<file path="src/rtl/lt_timer_pkg.sv">
// lt_timer_pkg: shared tick/mode encodings and default LTSSM timeout limits
package lt_timer_pkg;
  typedef enum logic {TICK_BASE = 1'b0, TICK_SLOW = 1'b1} tick_sel_e;
  typedef enum logic {MODE_ONESHOT = 1'b0, MODE_PERIODIC = 1'b1} mode_e;
  localparam int TDISCONNECT_RX = 14;
  localparam int TCONNECT_RX = 25;
  localparam int TTRAINING_ERROR = 500;
  localparam int TDISABLED = 10;
  localparam int TGEN4_TS1 = 400;
  localparam int TGEN4_TS2 = 200;
endpackage

</file>
<file path="src/rtl/lt_timer_ch.sv">
// lt_timer_ch: one timeout channel with a saturating or auto-reload counter
module lt_timer_ch
  import lt_timer_pkg::*;
#(
  parameter int CNT_W = 16
) (
  input  logic             sb_clk,
  input  logic             rst,
  input  logic             slow_tick,
  input  logic             run,
  input  logic             clear,
  input  logic             tick_sel,
  input  logic             periodic,
  input  logic [CNT_W-1:0] limit,
  output logic             expired,
  output logic             pulse
);
  logic [CNT_W-1:0] cnt;
  logic [CNT_W:0] cnt_nx;
  logic q, hit;
  // A saturated one-shot channel ignores further ticks until run or clear restarts it
  always_comb begin
    cnt_nx = {1'b0, cnt} + (CNT_W + 1)'(1);
    q = run && (tick_sel == TICK_SLOW ? slow_tick : 1'b1) && !expired;
    hit = q && (cnt_nx >= {1'b0, limit});
  end
  always_ff @(posedge sb_clk or negedge rst)
    if (!rst) begin
      cnt <= '0;
      expired <= 1'b0;
      pulse <= 1'b0;
    end else if (!run || clear) begin
      cnt <= '0;
      expired <= 1'b0;
      pulse <= 1'b0;
    end else if (limit == '0) begin
      expired <= 1'b0;
      pulse <= 1'b0;
    end else begin
      pulse <= hit;
      if (hit) begin
        cnt <= periodic == MODE_PERIODIC ? '0 : limit;
        expired <= periodic != MODE_PERIODIC;
      end else if (q) cnt <= cnt_nx[CNT_W-1:0];
    end
endmodule

</file>
<file path="src/rtl/lt_timer_bank.sv">
// lt_timer_bank: NUM_CH programmable timeout channels sharing one sideband-clock prescaler
module lt_timer_bank
  import lt_timer_pkg::*;
#(
  parameter int NUM_CH = 8,
  parameter int CNT_W = 16,
  parameter int PRESCALE = 1000
) (
  input  logic                    sb_clk,
  input  logic                    rst,
  input  logic [NUM_CH-1:0]       ch_run,
  input  logic [NUM_CH-1:0]       ch_clear,
  input  logic [NUM_CH-1:0]       ch_tick_sel,
  input  logic [NUM_CH-1:0]       ch_periodic,
  input  logic [NUM_CH*CNT_W-1:0] ch_limit,
  output logic [NUM_CH-1:0]       ch_expired,
  output logic [NUM_CH-1:0]       ch_pulse,
  output logic                    slow_tick
);
  localparam int PW = $clog2(PRESCALE);
  logic [PW-1:0] pre;
  // slow_tick is registered one step early so it is high exactly while pre == PRESCALE-1
  always_ff @(posedge sb_clk or negedge rst)
    if (!rst) begin
      pre <= '0;
      slow_tick <= 1'b0;
    end else begin
      pre <= slow_tick ? '0 : pre + PW'(1);
      slow_tick <= pre == PW'(PRESCALE - 2);
    end
  for (genvar i = 0; i < NUM_CH; i++) begin : g_ch
    lt_timer_ch #(.CNT_W(CNT_W)) u_ch (
      .sb_clk(sb_clk),
      .rst(rst),
      .slow_tick(slow_tick),
      .run(ch_run[i]),
      .clear(ch_clear[i]),
      .tick_sel(ch_tick_sel[i]),
      .periodic(ch_periodic[i]),
      .limit(ch_limit[i*CNT_W +: CNT_W]),
      .expired(ch_expired[i]),
      .pulse(ch_pulse[i])
    );
  end
endmodule
</file>
<file path="config.mk">
export PLATFORM = ihp-sg13g2
export DESIGN_NAME = lt_timer_bank
export DESIGN_NICKNAME = d
export VERILOG_FILES = /design/src/rtl/lt_timer_pkg.sv /design/src/rtl/lt_timer_ch.sv /design/src/rtl/lt_timer_bank.sv
export SDC_FILE = /design/constraint.sdc
export NUM_CORES = 1
export LEC_CHECK = 0
export BUFFER_PORTS_ARGS = -buffer_cell sg13g2_buf_2
export CORE_MARGIN = 24
export CORE_UTILIZATION = 35
export DETAILED_ROUTE_END_ITERATION = 12
export PLACE_DENSITY = 0.5
export SLEW_MARGIN = 10
export SYNTH_ARGS = -nofsm -noshare
export SYNTH_HDL_FRONTEND = slang
export SYNTH_SLANG_ARGS = --single-unit
</file>
<file path="constraint.sdc">
create_clock -name sb_clk -period 5.35 [get_ports sb_clk]
set_clock_uncertainty 0.05 [all_clocks]
set_input_delay 0 -clock sb_clk [delete_from_list [all_inputs] [get_ports sb_clk]]
set_output_delay 0 -clock sb_clk [all_outputs]
set_load 0.1 [all_outputs]
</file>
==> impl_metrics.csv, run 1 <==
group,metric,value,unit
status,status,"finished with violations",
status,violations,"fanout limit",
clock_tree,clock_latency,0.33,ns
worst_setup_path,criticalPathCategory,"reg2reg",
clock_tree,cts_tree,"built",
yosys,syn_inst,2532,
pwr,comb_power_share,8.3,%
die,placementRows,77,
global_route,grt_pass1_vias,17600,
detailed_routing,wl_per_cell,27.3,um
clock_tree,cts.path.max_buffers,3,
flow_run,maxCapViolCount,0,
yosys,synthesis.area,30800,um^2
yosys,syn_avg_cell_area,12.2,um^2
clock_tree,cts_max_level,5,
worst_hold_path,hp-class,"in2reg",
die,nWellTaps,0,
pwr,p_leak,3430,nW
detailed_routing,postRouteAntennaNets,0,
sta,grt_setup_unrepaired,"false",
die,die_x,345,um
pwr,sw_frac_of_total,17.9,%
detailed_routing,drt-initial-drc-count,1042,
die,initial_utilization,35.7,%
sta,period_share,65.8,%
sta,setup_violations,0,
sta,worstMarginPinSlew,0.730,ns
detailed_routing,drt_pass1_iterations,5,
die,fp.dieH,345,um
die,boundaryPins,179,
final_layout,nFillCells,5583,
global_route,antenna_found_initial,0,
sta,setup_ws,1.83,ns
yosys,ys.flop_type,"dfrbpq_1",
placed_design,preCtsSetupSlack,2.56,ns
worst_setup_path,worstPathRequired,5.51,ns
die,coreArea,86300,um^2
final_layout,antennaDiodeCount,0,
pwr,p_per_area,109,nW/um^2
yosys,synth_warnings,1,
worst_setup_path,critical_path.max_fanout,8,
global_route,use_metal3,12.7,%
yosys,yosysTopAreaCell,"dfrbpq_1",
clock_tree,cts_resized,0,
placed_design,postPlaceCellArea,29000,um^2
sta,max_slew_margin,70.9,%
sta,period_minus_slack,3.52,ns
global_route,grt.total_usage,8.02,%
detailed_routing,drc,0,
final_layout,fin_nets,2849,
worst_setup_path,arrival,3.68,ns
global_route,metal2_usage,19.9,%
sta,fmaxAchievable,0.284,GHz
sta,finalHoldViolCount,0,
pwr,p_int,3.05,mW
final_layout,areaGrowthSynthToFinish,11.4,%
yosys,synth_top_area_share,24.6,%
placed_design,dp_hpwl,56700,um
detailed_routing,wl_metal2,38500,um
worst_hold_path,hold_depth,5,
sta,drv_slew,0,
worst_setup_path,rr_worst_depth,13,
final_layout,drive_gt1_share,9.74,%
sta,drv_fanout,1,
final_layout,fin_util,39.7,%
global_route,grt_overflow,0,
pwr,power,3.73,mW
global_route,grt_pass1_wl,115000,um
clock_tree,cts-root-buf,"buf_16",
global_route,grt_use_metal4,0.147,%
final_layout,multi_input_area,17900,um^2
yosys,yosysSeqAreaShare,24.6,%
pwr,switchingPower,668,uW
clock_tree,path_clk_slew,0.02,ns
sta,fin_tns_setup,0,ns
global_route,grt_max_degree,17,
detailed_routing,wl,73600,um
yosys,ys_ff_latch,155,
final_layout,seqCellArea,7590,um^2
yosys,synth.area.top_cells,"dfrbpq_1 (25%), nand3_1 (5.7%), buf_1 (5.4%)",
detailed_routing,viasPerCell,6.64,
detailed_routing,metal4WireLength,2460,um
die,dieArea,119000,um^2
placed_design,place.gp.congestion,0.502,
detailed_routing,wl_metal3,32600,um
pwr,ir_drop,3.96,mV
pwr,pwr-share-seq,42.3,%
yosys,synthDistinctLibCells,40,
yosys,syn_nets,2694,
clock_tree,cts_sinks,155,
final_layout,stdcell_area,34300,um^2
placed_design,portBuffers,178,
pwr,clockPowerShare,49.4,%
global_route,busiest_layer,"Metal2",
worst_setup_path,startpoint_type,"flop",
clock_tree,numCtsBuffers,49,
worst_setup_path,crit_path_end_kind,"flop",
detailed_routing,vias,17900,
repair_timing:
action,4_1_cts,5_1_grt
endpoints found under the setup margin,0,0
hold buffers,176,9
hold endpoints to repair,143,8
setup buffers,0,0
critical path, stage by stage (launching register included):
cell and delay [ns]:
dfrbpq_1 0.25, nand3_1 0.22, nor4_1 0.65, nand3_1 0.35
a21o_1 0.18, a22oi_1 0.11, a21oi_2 0.11, nor3_1 0.27
buf_1 0.18, buf_1 0.15, or4_1 0.11, dlygate4sd3_1 0.36
a21oi_1 0.06, dlygate4sd3_1 0.38
worst paths after layout:
kind                                           from  slack, ns                   end
worst max-delay path            g_ch[3].u_ch.cnt[2]       1.83  g_ch[3].u_ch.expired
worst min-delay path                 ch_tick_sel[4]       0.07   g_ch[4].u_ch.cnt[7]
worst max register to register  g_ch[3].u_ch.cnt[2]       1.83  g_ch[3].u_ch.expired
worst min register to register               pre[0]       0.25                pre[0]
max in group asynchronous                       rst       3.83   g_ch[4].u_ch.cnt[7]
min in group asynchronous                       rst       0.26   g_ch[1].u_ch.cnt[6]
through the flow:
| step | instances | hold slack [ns] |
|---|---|---|
| after CTS | 2681 | 0.0136 |
| after floorplan | 2532 | 0.0456 |
| final | 2690 | 0.0665 |
| after global placement | 2451 | 0.153 |
| after global routing | 2690 | 0.0374 |
| after detailed placement | 2451 | 0.151 |
cells in the final DEF (no fill, tap or decap), types with 81 or more instances in the layout:
cell type      count
buf_1            161
nor4_1            81
o21ai_1          180
dfrbpq_1         155
nand2b_1         146
a22oi_1           94
inv_1            139
buf_2            178
nand2_1          211
nand3_1          194
a21oi_1          178
dlygate4sd3_1    185
nor2_1           158
final cells by class:
type / count / area share, %
Multi-Input combinational cell: 1820 / 52.2
Inverter: 137 / 2.19
Clock inverter: 5 / 0.0793
Sequential cell: 155 / 22.1
Timing Repair Buffer: 524 / 16.9
Clock buffer: 49 / 6.48
synthesized netlist by cell type (43+ instances only):
cell type / n
inv_1: 134
and2_1: 53
a21oi_1: 178
nor2_1: 158
buf_1: 230
a221oi_1: 50
a21o_1: 63
buf_4: 68
buf_2: 71
o21ai_1: 180
nand3_1: 194
or2_1: 43
nand4_1: 52
nor4_1: 81
nor3_1: 61
nand2b_1: 146
buf_8: 49
dfrbpq_1: 155
a22oi_1: 94
nor2b_1: 50
nand2_1: 211
kinds of logic (layout without fill, tap and decap cells):
kind of cell | Yosys count | after routing | share of synthesized area (%)
xor gates and xnor gates | 23 | 23 | 1.08
DFF | 155 | 155 | 24.6
buffers and inverters | 557 | 715 | 17.2
and+or+nand+nor | 1195 | 1195 | 36.1
AOI/OAI and AO/OA | 570 | 570 | 19.0
muxes | 32 | 32 | 1.88
routing by layer:
metal / share of wire, % / up-vias
Metal5: 0.012 / -
Metal4: 3.3 / 2
Metal3: 44 / 457
Metal2: 52 / 8316
Metal1: - / 9078
registers in the layout, indices dropped and copies added, names as in the netlist:
| name | flops |
|---|---|
| slow_tick | 1 |
| g_ch.u_ch.expired | 8 |
| g_ch.u_ch.pulse | 8 |
| pre | 10 |
| g_ch.u_ch.cnt | 128 |
power by group through the flow:
stage	combinational, mW	clock (mW)	sequential [mW]
finish	0.308	1.84	1.58
global route	0.338	1.94	1.58
CTS	0.304	1.86	1.58
detailed placement	0.234	0	1.59
global placement	0.231	0	1.59
floorplan	0.153	0	1.59
No activity file was read; power rests on OpenSTA's default activity.
==> run 2: changes to the inputs <==
--- a/config.mk
+++ b/config.mk
@@ -5,11 +5,12 @@
 export SDC_FILE = /design/constraint.sdc
 export NUM_CORES = 1
 export LEC_CHECK = 0
+export ABC_AREA = 1
 export BUFFER_PORTS_ARGS = -buffer_cell sg13g2_buf_2
 export CORE_MARGIN = 24
 export CORE_UTILIZATION = 35
 export DETAILED_ROUTE_END_ITERATION = 12
-export PLACE_DENSITY = 0.5
+export PLACE_DENSITY = 0.51
 export SLEW_MARGIN = 10
 export SYNTH_ARGS = -nofsm -noshare
 export SYNTH_HDL_FRONTEND = slang
==> constraint.sdc (replaced) <==
create_clock -name sb_clk -period 3.25 [get_ports sb_clk]
set_clock_uncertainty 0.05 [all_clocks]
set_input_delay 0 -clock sb_clk [delete_from_list [all_inputs] [get_ports sb_clk]]
set_output_delay 0 -clock sb_clk [all_outputs]
set_load 0.1 [all_outputs]
==> impl_metrics.csv, run 2 <==
group,metric,value,unit
final_layout,layout_common_cells,"nand2_1 (700), nand3_1 (254), dlygate4sd3_1 (205)",
sta,drv_fanout,1,
clock_tree,cts_sinks,155,
placed_design,dp_cells,2145,
pwr,switchingPower,887,uW
clock_tree,clock_latency,0.38,ns
global_route,grt_max_degree,17,
pwr,ir_drop,6.29,mV
yosys,syn_nets,2173,
detailed_routing,drc,0,
placed_design,dp_hpwl,41400,um
die,dieArea,94500,um^2
worst_setup_path,criticalPathCategory,"reg2reg",
die,die_x,307,um
clock_tree,cts-root-buf,"buf_8",
clock_tree,path_clk_slew,0.03,ns
sta,max_slew_margin,81.8,%
yosys,yosysTopAreaCell,"dfrbpq_1",
placed_design,preCtsSetupSlack,0.522,ns
sta,period_minus_slack,3.02,ns
yosys,syn_inst,2011,
pwr,pwr-share-seq,50.2,%
worst_hold_path,hp-class,"in2reg",
global_route,grt.total_usage,7.60,%
detailed_routing,metal4WireLength,1210,um
worst_setup_path,critical_path.cell_chain,"nand3_1 > nor2_2 > nand3_1 > nand3b_1 > nor3_2 > nand3_1 > nand3b_1 > buf_4 > xor2_1 > nor2_1 > nor2_1 > nand2_1 > nand2_1 > nand2_2 > buf_1 > buf_1 > a21oi_1 > nand2_1 > o21ai_1 > dlygate4sd3_1",
final_layout,reg_top3,"g_ch.u_ch.cnt: 128 flops, pre: 10 flops",
final_layout,drive_gt1_share,12.5,%
worst_setup_path,crit_path_end_kind,"flop",
detailed_routing,wl_metal2,29400,um
final_layout,layout_commonest_cell,"nand2_1",
yosys,synth.area.top_cells,"dfrbpq_1 (32%), nand2_1 (22%), nand3_1 (9.8%)",
worst_setup_path,cpPeakStageDelay,0.37,ns
worst_setup_path,startpoint_type,"flop",
detailed_routing,viasPerCell,5.60,
yosys,yosysSeqAreaShare,32.2,%
sta,finalHoldViolCount,0,
placed_design,postPlaceCellArea,24200,um^2
pwr,clockPowerShare,41.6,%
die,fp.dieH,307,um
sta,setup_ws,0.233,ns
worst_setup_path,worstPathRequired,3.46,ns
clock_tree,cts_max_level,5,
worst_setup_path,arrival,3.22,ns
pwr,comb_power_share,8.2,%
detailed_routing,wl,54900,um
sta,fmaxAchievable,0.331,GHz
sta,period_share,92.8,%
global_route,grt_pass1_vias,13900,
yosys,synthesis.area,23600,um^2
global_route,grt_overflow,0,
detailed_routing,drt_pass1_iterations,5,
detailed_routing,wl_metal3,24300,um
detailed_routing,vias,13600,
final_layout,fin_nets,2586,
yosys,synthDistinctLibCells,31,
clock_tree,numCtsBuffers,49,
pwr,sw_frac_of_total,17.2,%
placed_design,place.gp.congestion,0.535,
placed_design,portBuffers,178,
die,placementRows,67,
global_route,grt_pass1_wl,86900,um
yosys,synth_top_area_share,32.2,%
sta,worstMarginPinSlew,0.456,ns
final_layout,largest_register,"g_ch.u_ch.cnt",
final_layout,fin_util,44.5,%
worst_setup_path,critical_path.max_fanout,7,
final_layout,areaGrowthSynthToFinish,24.1,%
die,boundaryPins,179,
die,initial_utilization,35.9,%
yosys,synth_warnings,1,
yosys,ys.flop_type,"dfrbpq_1",
detailed_routing,highest_layer,"Metal5",
die,coreArea,65600,um^2
status,violations,"fanout limit",
final_layout,antennaDiodeCount,0,
yosys,syn_avg_cell_area,11.7,um^2
pwr,p_per_area,176,nW/um^2
final_layout,stdcell_count,2427,
detailed_routing,drt-initial-drc-count,676,
final_layout,stdcell_area,29200,um^2
yosys,ys_ff_latch,155,
clock_tree,cts.path.max_buffers,3,
sta,grt_setup_unrepaired,"true",
final_layout,largest_register_ffs,128,
status,status,"finished with violations",
sta,drv_slew,0,
sta,holdWs,0.0308,ns
die,nWellTaps,0,
yosys,yosys-top-cells-count,"nand2_1 (700), nand3_1 (254), dfrbpq_1 (155)",
flow_run,maxCapViolCount,0,
detailed_routing,postRouteAntennaNets,0,
clock_tree,cts_tree,"built",
detailed_routing,wl_per_cell,22.6,um
pwr,p_int,4.26,mW
worst_setup_path,critical-path-slowest-cell,"dlygate4sd3_1",
yosys,yosysMostFrequentCell,"nand2_1",
pwr,p_leak,2430,nW
global_route,antenna_found_initial,0,
sta,setup_violations,0,
==> run 2: worst paths after layout <==
check | from | end | slack [ns] | cells past startpoint
min | ch_run[6] | g_ch[6].u_ch.cnt[2] | 0.03 | 6
max reg2reg | g_ch[0].u_ch.cnt[0] | g_ch[0].u_ch.cnt[0] | 0.23 | 20
min in group asynchronous | rst | g_ch[3].u_ch.cnt[5] | 0.23 | 2
min reg2reg | pre[4] | slow_tick | 0.22 | 1
max | g_ch[0].u_ch.cnt[0] | g_ch[0].u_ch.cnt[0] | 0.23 | 20
max in group asynchronous | rst | g_ch[5].u_ch.expired | 1.88 | 6
==> run 2: layout make-up <==
cell class / instances / area [um^2]
Clock buffer: 49 / 1500
Clock inverter: 5 / 27.2
Fill cell: 4182 / 36400
Inverter: 158 / 896
Multi-Input combinational cell: 1541 / 13200
Sequential cell: 155 / 7590
Timing Repair Buffer: 519 / 5980
==> run 2: metal layers <==
layer / up-vias / track usage [%]
Metal3: 202 / 12.3
Metal5: - / 0
Metal1: 7337 / -
Metal4: 2 / 0.0996
Metal2: 6047 / 18.5
==> run 2: cell families (layout without fill, tap and decap cells) <==
group,after synthesis,in the layout,synth area share [%]
and+or+nand+nor,1311,1311,45.3
xor gates and xnor gates,74,74,4.56
DFF,155,155,32.2
buffers and inverters,315,731,11.6
AOI/OAI and AO/OA,156,156,6.38
==> run 2: what timing repair did <==
action	4_1_cts	5_1_grt
hold buffers	205	0
endpoints found under the hold margin	146	0
setup endpoints to repair	0	12
resized for setup	0	4
setup buffers	0	23
==> run 2: critical path: cells and delay by family, from the launching register on <==
kind | cells | cell delay (ns)
simple gates | 13 | 1.58
buf+inv | 4 | 0.76
flops | 1 | 0.25
compound gates | 2 | 0.13
xor+xnor | 1 | 0.12
==> run 2: through the flow <==
step	total power, mW	TNS (ns)
after CTS	5.20	0
after global routing	5.35	-0.0162
after floorplan	2.73	0
final	5.15	0
after global placement	2.89	0
after detailed placement	2.90	0
==> run 2: power by group through the flow <==
| stage | clock network [mW] | logic [mW] | registers, mW |
|---|---|---|---|
| after floorplan | 0 | 0.121 | 2.61 |
| after global placement | 0 | 0.287 | 2.61 |
| after CTS | 2.19 | 0.421 | 2.58 |
| after detailed placement | 0 | 0.288 | 2.61 |
| after global routing | 2.30 | 0.467 | 2.58 |
| final | 2.14 | 0.424 | 2.59 |
